<file path="config.mk">
export PLATFORM = ihp-sg13g2
export DESIGN_NAME = button_event_scheduler
export DESIGN_NICKNAME = d
export VERILOG_FILES = /design/src/rtl/button_event_scheduler.sv
export SDC_FILE = /design/constraint.sdc
export NUM_CORES = 1
export LEC_CHECK = 0
export BUFFER_PORTS_ARGS = -buffer_cell sg13g2_buf_2
export CAP_MARGIN = 15
export CORE_AREA = 18 18 81 84
export CTS_CLUSTER_SIZE = 8
export DETAILED_ROUTE_END_ITERATION = 7
export DIE_AREA = 0 0 99 102
export PLACE_DENSITY = 0.83
export SLEW_MARGIN = 15
export SYNTH_ARGS = -nofsm -noshare
export SYNTH_HDL_FRONTEND = slang
export SYNTH_SLANG_ARGS = --single-unit
</file>
<file path="constraint.sdc">
create_clock -name clk -period 1.82 [get_ports clk]
set_clock_uncertainty 0.05 [all_clocks]
set_input_delay 0.182 -clock clk [delete_from_list [all_inputs] [get_ports clk]]
set_output_delay 0.182 -clock clk [all_outputs]
set_load 0.02 [all_outputs]
</file>
<file path="src/rtl/button_event_scheduler.sv">
// button_event_scheduler: latches button presses, round-robin arbitrates them, queues ids in a FWFT FIFO
module button_event_scheduler #(
  parameter int N_BUTTONS  = 4,
  parameter int FIFO_DEPTH = 4,
  localparam int ID_W = $clog2(N_BUTTONS),
  localparam int PW   = $clog2(FIFO_DEPTH),
  localparam int LW   = PW + 1
) (
  input  logic                 clk,
  input  logic                 rst_n,
  input  logic [N_BUTTONS-1:0] press,
  output logic                 evt_valid,
  input  logic                 evt_ready,
  output logic [ID_W-1:0]      evt_id,
  output logic [N_BUTTONS-1:0] pending,
  output logic [LW-1:0]        fifo_level,
  output logic                 overflow,
  input  logic                 clr_overflow
);
  localparam logic [ID_W:0] NB = (ID_W+1)'(N_BUTTONS);
  logic [N_BUTTONS-1:0] pending_q, pending_d, grant;
  logic [ID_W-1:0]      rr_q, rr_d, gnt_id;
  logic [PW-1:0]        wr_q, wr_d, rd_q, rd_d;
  logic [LW-1:0]        level_q, level_d;
  logic                 overflow_q, overflow_d, found, push, pop, can_push;
  logic [ID_W:0]        sum;
  logic [ID_W-1:0]      mem_q [FIFO_DEPTH];
  logic [ID_W-1:0]      mem_d [FIFO_DEPTH];
  assign evt_valid  = level_q != '0;
  assign evt_id     = mem_q[rd_q];
  assign pending    = pending_q;
  assign fifo_level = level_q;
  assign overflow   = overflow_q;
  assign can_push   = level_q != LW'(FIFO_DEPTH);
  assign pop        = evt_valid & evt_ready;
  // Round-robin scan of registered pending bits starting at rr_q; grant only if FIFO has room
  always_comb begin
    found  = 1'b0;
    gnt_id = '0;
    sum    = '0;
    for (int k = 0; k < N_BUTTONS; k++) begin
      sum = {1'b0, rr_q} + (ID_W+1)'(k);
      sum = (sum >= NB) ? sum - NB : sum;
      if (!found && can_push && pending_q[sum[ID_W-1:0]]) begin
        found  = 1'b1;
        gnt_id = sum[ID_W-1:0];
      end
    end
  end
  // Next-state: request capture, overflow, pointer and level updates, FIFO write
  always_comb begin
    push       = found;
    grant      = found ? N_BUTTONS'(1) << gnt_id : '0;
    pending_d  = (pending_q & ~grant) | press;
    overflow_d = (|(press & pending_q & ~grant)) | (overflow_q & ~clr_overflow);
    rr_d       = !found ? rr_q : (gnt_id == ID_W'(N_BUTTONS-1)) ? '0 : gnt_id + 1'b1;
    wr_d       = wr_q + PW'(push);
    rd_d       = rd_q + PW'(pop);
    level_d    = level_q + LW'(push) - LW'(pop);
    mem_d      = mem_q;
    if (push) mem_d[wr_q] = gnt_id;
  end
  // State registers with asynchronous active-low reset
  always_ff @(posedge clk or negedge rst_n) begin
    if (!rst_n) begin
      pending_q  <= '0;
      rr_q       <= '0;
      wr_q       <= '0;
      rd_q       <= '0;
      level_q    <= '0;
      overflow_q <= 1'b0;
      mem_q      <= '{default: '0};
    end else begin
      pending_q  <= pending_d;
      rr_q       <= rr_d;
      wr_q       <= wr_d;
      rd_q       <= rd_d;
      level_q    <= level_d;
      overflow_q <= overflow_d;
      mem_q      <= mem_d;
    end
  end
endmodule

</file>
==> metrics.txt, run 1 <==
Final Setup Violations 0; total gr overflow 0; Seq pwr share approximately half; Worst Max-Slew Pin Slew 0.286 ns; die outline area roughly 10000 um^2; worst-path cell chain buf_1 -> and2_2 -> o21ai_1 -> nand3_1 -> o21ai_1 -> o21ai_1; Seq/Total Area, Yosys 47.7%; xor/xnor share of the synthesized area roughly 3.9%; Reg2Reg Depth 6; commonest non-fill, non-tap cells in the layout buf_2 (23), dfrbpq_1 (22), inv_1 (11), o21ai_1 (11), nand2_1 (11); Non-Filler Instances ~160; Cell Rows 17; Syn. warnings 1; Hold Crit Depth 2; first-pass GRT wire length 6190 um; Worst path slowest cell dfrbpq_1; tap cell count 0; PD cells 929 nW/um^2; Crit. End Element register; Worst EP arrival between 1 and 1.5 ns; largest net degree at the start of global routing 9; Vias 1018; LEAKAGE around 110 nW; WL Metal4 approximately 81 um; Tot GR Track Use around 5.5%; largest family of logic cells by synthesized area simple AND/OR/NAND/NOR gates; initial antenna violation count 0; DR vias/cell around 6.4; internal power between 1.5 and 2 mW; Clock Path Buffers 2; port bufs 18; RR Endpoint overflow; Clk Latency, worst-skew pair roughly 0.2 ns; Synth Register Bits 22; hold path endpoint pending[0]; Antenna Cells 0; Slew headroom between 80% and 90%; sum of buffers and inverters on the critical path 1; setup repair after global routing missed its margin no; Critical Path Fanout Max 7; Main synth FF type dfrbpq_1; WP data required 1.85 ns; Post-Syn Nets 139; initial core utilization 56.4%; final net count around 170; Crit Path Category reg2reg; Placer Congestion between 0.4 and 0.5; area delta synth->final 9.15%; Yosys cell types 27; drc violations 0; number of fill cells between 200 and 250; DRT Metal2 WL 1880 um; post-route setup TNS 0 ns; mux cell area share after synthesis approximately 9.8%; Initial DRT Pass Iterations 4; Hold Crit Start press[0]; Startpoint Class register; H-tree depth 2; FF-to-FF Start pending[0]; Simple-Gate Fraction of Synth Area approximately a fifth; CTS buffer count 5; CP delay by family, top compound AO/OA/AOI/OAI gates; outcome finished clean; Clock transition at path regs ~0.070 ns; CTS tree done; Psw ~0.77 mW; Hold Crit Class in2reg; Die W slightly below 100 um; period utilisation layout between 70% and 80%; core area between 4000 and 5000 um^2; Post-Route WL around 3700 um; Netlist Area Pre-Place around 2300 um^2; switching share of total power between 30 and 40%; Final Max Tran Viols 0; via count of the first global-routing pass roughly 1.1k; Final min period around 1.4 ns; Peak VDD IR about 6.2 mV; share of cells above drive strength 1 ~17%; total design power ~2.3 mW; max-fanout violation count 0; Syn Inst Count about 130; Clk Tree Root Cell buf_2; dpl cells around 150; Sink Count 22; pre-CTS setup slack about 0.52 ns; Setup WS post-layout approximately 0.47 ns; clock share of power around 7%; f_max between 0.7 and 0.8 GHz; cell mode on critical path o21ai_1; Metal3 wire length around 1700 um; Die H around 100 um; DR iter-0 viols 73; max cap viols 0; post-CTS setup buffers 0; Resized cells post-CTS 0; most common cell after layout, fill and taps aside buf_2; IO Count 19; slowest stage delay, CP 0.24 ns; Hold Vio Cnt, Final 0; r2r setup slk between 0.4 and 0.5 ns; post-route ant nets 0; average size of a mapped cell roughly 17 um^2; hold-fix buffer count after cts 0; fin util around 62%; Combinational Power Share a little over two fifths; routed len/inst approximately 23 um; Compound-Gate Fraction of Synth Area approximately 14%; half-perimeter wire length after placement between 2000 and 3000 um
## registers in the layout, indices dropped and copies added (netlist names)
signal,count
rd_q,2
wr_q,2
overflow,1
rr_q,2
mem_q,8
fifo_level,3
pending,4
## metal layers
layer   track usage [%]  vias to the layer above  share of wire (%)
Metal1                -                      537                  -
Metal2             13.5                      464                 51
Metal3             8.92                       17                 47
Metal4                0                        0                2.2
Metal5                0                        -                  0
## area by class of cell
class                      instances  area, um^2  share of cell area, %
inverter                           9        49.0                   1.99
sequential                        22        1080                   43.7
timing repair buffer              24         207                   8.38
multi-input combinational         97        1080                   43.7
clock buffer                       5        45.4                   1.84
clock inverter                     2        10.9                  0.441
## kinds of logic after synthesis
| family | Yosys count |
|---|---|
| and+or+nand+nor | 50 |
| xor gates and xnor gates | 6 |
| buffers and inverters | 12 |
| muxes | 10 |
| AOI/OAI and AO/OA | 31 |
| DFF | 22 |
## how the worst max path moves through the flow
stage,start,endpoint,depth (start not counted)
after floorplan,pending[2],pending[3],6
after global placement,pending[1],overflow,6
after detailed placement,pending[2],pending[3],6
after CTS,pending[0],overflow,6
after global routing,pending[2],rr_q[1],6
final,pending[0],overflow,6
## worst register-to-register path, delay by kind of cell (launching register included)
| kind | cells | stage delay, ns |
|---|---|---|
| compound gates | 3 | 0.42 |
| flops | 1 | 0.24 |
| buf+inv | 1 | 0.15 |
| simple gates | 2 | 0.36 |
## power groups by stage
stage	clock network, mW	registers, mW	logic (mW)
2_1_floorplan	0	1.16	0.747
3_3_place_gp	0	1.15	0.968
3_5_place_dp	0	1.16	0.981
4_1_cts	0.163	1.15	0.987
5_1_grt	0.184	1.17	1.10
6_report	0.160	1.14	0.989
## synthesized netlist by cell type, types with 2 or more instances
cell type,count,share of area [%]
inv_1,9,2.2
nand2_1,11,3.5
a221oi_1,3,1.9
xnor2_1,5,3.2
nor2_1,8,2.6
nor3_1,5,2.0
a21oi_1,8,3.2
or2_1,3,1.2
buf_8,2,2.1
and2_1,3,1.2
nor2b_1,6,2.4
o21ai_1,11,4.4
a21o_1,3,1.7
mux4_1,2,3.4
nand3_1,6,2.4
dfrbpq_1,22,48
nand2b_1,3,1.2
mux2_1,8,6.4
a22oi_1,5,2.4
## metrics by stage
stage / hold WS (ns) / area (um^2)
after floorplan: 0.212 / 2260
after global placement: 0.233 / 2410
after detailed placement: 0.243 / 2410
after CTS: 0.0894 / 2470
after global routing: 0.0734 / 2470
final: 0.0902 / 2470
(Power assumes the default switching activity.)
==> run 2: changes to the inputs <==
Settings changed: CORE_AREA 18 18 81 84 to unset, CORE_UTILIZATION set to 57, DIE_AREA 0 0 99 102 to unset, PLACE_DENSITY 0.83 to 0.82.
Clock period 1.82 ns to 1.4 ns, I/O delays scaled along.
==> run 2 against run 1 <==
  * Non-clock buffer count grew 1
  * Worst hold slack lost 0.049 ns
  * Critical path type unchanged
  * Cell count grew 0.63%
  * Core utilization grew 4.1 points
  * Highest routed layer unchanged
  * Combinational power grew 31%
  * Fmax grew 6.8%
  * Critical path depth shrank 1
  * Clock-buffer cell count is the same
  * Sequential cell count is the same
  * Sequential power grew 32%
==> metrics.txt, run 2 (same netlist as run 1, synthesis figures left out) <==
Hold Crit Start press[0] (unchanged); LEAKAGE 93.3 nW (was 108 nW); Setup WS post-layout 0.135 ns (was 0.470 ns); H-tree depth 2 (unchanged); Sink Count 22 (unchanged); Slew headroom 88.0% (was 88.6%); Hold Crit Depth 2 (unchanged); Reg2Reg Depth 5 (was 6); Clk Tree Root Cell buf_2 (unchanged); Tot GR Track Use 6.31% (was 5.50%); first-pass GRT wire length 6540 um (was 6190 um); initial core utilization 59.9% (was 56.4%); FF-to-FF Start pending[0] (unchanged); half-perimeter wire length after placement 2990 um (was 2890 um); DR vias/cell 6.84 (was 6.40); Final min period 1.26 ns (was 1.35 ns); RR Endpoint mem_q[1] (was overflow); dpl cells 153 (was 152); total gr overflow 0 (unchanged); Clock transition at path regs 0.07 ns (about the same); outcome finished clean (unchanged); Cell Rows 16 (was 17); Final Max Tran Viols 0 (unchanged); IO Count 19 (unchanged); f_max 0.791 GHz (was 0.741 GHz); Worst Max-Slew Pin Slew 0.301 ns (was 0.286 ns); max-fanout violation count 0 (unchanged); commonest non-fill, non-tap cells in the layout buf_2 (24), dfrbpq_1 (22), inv_1 (11), o21ai_1 (11), nand2_1 (11) (was buf_2 (23), dfrbpq_1 (22), inv_1 (11), o21ai_1 (11), nand2_1 (11)); WL Metal4 131 um (was 81 um); WP data required 1.43 ns (was 1.85 ns); drc violations 0 (unchanged); routed len/inst 24.8 um (was 23.1 um); via count of the first global-routing pass 1058 (was 1073); PD cells 1220 nW/um^2 (was 929 nW/um^2); pre-CTS setup slack 0.187 ns (was 0.521 ns); port bufs 18 (unchanged); Critical Path Fanout Max 8 (was 7); CTS buffer count 5 (unchanged); hold_ws 0.0410 ns (was 0.0902 ns); number of fill cells 191 (was 217); CTS tree done (unchanged); r2r setup slk 0.14 ns (was 0.47 ns); Peak VDD IR 18.3 mV (was 6.22 mV); Initial DRT Pass Iterations 4 (unchanged); Clock Path Buffers 2 (unchanged); area delta synth->final 9.55% (was 9.15%); register bank with the most flops mem_q (unchanged); post-route setup TNS 0 ns (unchanged); die outline area 9600 um^2 (was 10100 um^2); Vias 1095 (was 1018); Clk Latency, worst-skew pair 0.20 ns (about the same); Non-Filler Instances 160 (was 159); period utilisation layout 90.3% (was 74.2%); Placer Congestion 0.502 (was 0.478); initial antenna violation count 0 (unchanged); hold-fix buffer count after cts 0 (unchanged); multi-input logic area 1080 um^2 (unchanged); Startpoint Class register (unchanged); Crit. End Element register (unchanged); Final Setup Violations 0 (unchanged); max reg flops 8 (unchanged); Post-Route WL 3970 um (was 3670 um); Resized cells post-CTS 0 (unchanged); tap cell count 0 (unchanged); max cap viols 0 (unchanged); core area 3770 um^2 (was 4010 um^2); final net count 168 (was 167); DR iter-0 viols 111 (was 73); Metal3 wire length 1840 um (was 1710 um); share of cells above drive strength 1 17.5% (was 17.0%); Hold Crit Class in2reg (unchanged); Hold Vio Cnt, Final 0 (unchanged); setup repair after global routing missed its margin no (unchanged); Crit Path Category reg2reg (unchanged); most common cell after layout, fill and taps aside buf_2 (unchanged); largest net degree at the start of global routing 9 (unchanged); Antenna Cells 0 (unchanged); post-route ant nets 0 (unchanged); post-CTS setup buffers 0 (unchanged); DRT Metal2 WL 2000 um (was 1880 um); sequential cell area 1080 um^2 (unchanged); Die H 98.0 um (was 102 um); Worst EP arrival 1.30 ns (was 1.38 ns); Die W 98.0 um (was 99 um); hold path endpoint pending[0] (unchanged)
run 2: critical path, cell delays in order, from the launching register on:
cell	delay, ns
dfrbpq_1	0.28
buf_2	0.15
nor4_2	0.06
a21oi_2	0.17
nand3_1	0.25
mux2_1	0.18
run 2: layout make-up:
class,instances,share of cell area (%)
clock buffer,5,1.83
inverter,9,1.98
timing repair buffer,25,8.72
sequential,22,43.5
clock inverter,2,0.440
multi-input combinational,97,43.5
run 2: worst max-delay path by stage:
stage,startpoint,to,slack [ns],depth (start not counted)
floorplan,pending[2],pending[3],0.28,6
global placement,pending[1],rr_q[1],0.18,6
detailed placement,pending[1],rr_q[1],0.19,6
CTS,pending[0],mem_q[6],0.15,6
global route,pending[0],mem_q[2],0.05,6
finish,pending[0],mem_q[1],0.14,5
run 2: power breakdown:
| group | internal, mW | switching, mW | total (mW) |
|---|---|---|---|
| Sequential | 1.29 | 0.217 | 1.50 |
| Combinational | 0.616 | 0.681 | 1.30 |
| Clock | 0.0759 | 0.139 | 0.215 |
run 2: layer usage:
layer   up-vias  track usage [%]  share of wire (%)
Metal4        0                0                3.3
Metal1      536                -                  -
Metal2      515             15.7                 50
Metal3       44             10.3                 46
Metal5        -                0                  0
run 2: through the flow:
step	total power, mW	area [um^2]	utilization [%]
5_1_grt	3.21	2480	65.6
4_1_cts	3.01	2480	65.6
6_report	3.01	2480	65.6
2_1_floorplan	2.48	2260	-
3_3_place_gp	2.76	2420	64.1
3_5_place_dp	2.79	2420	64.1
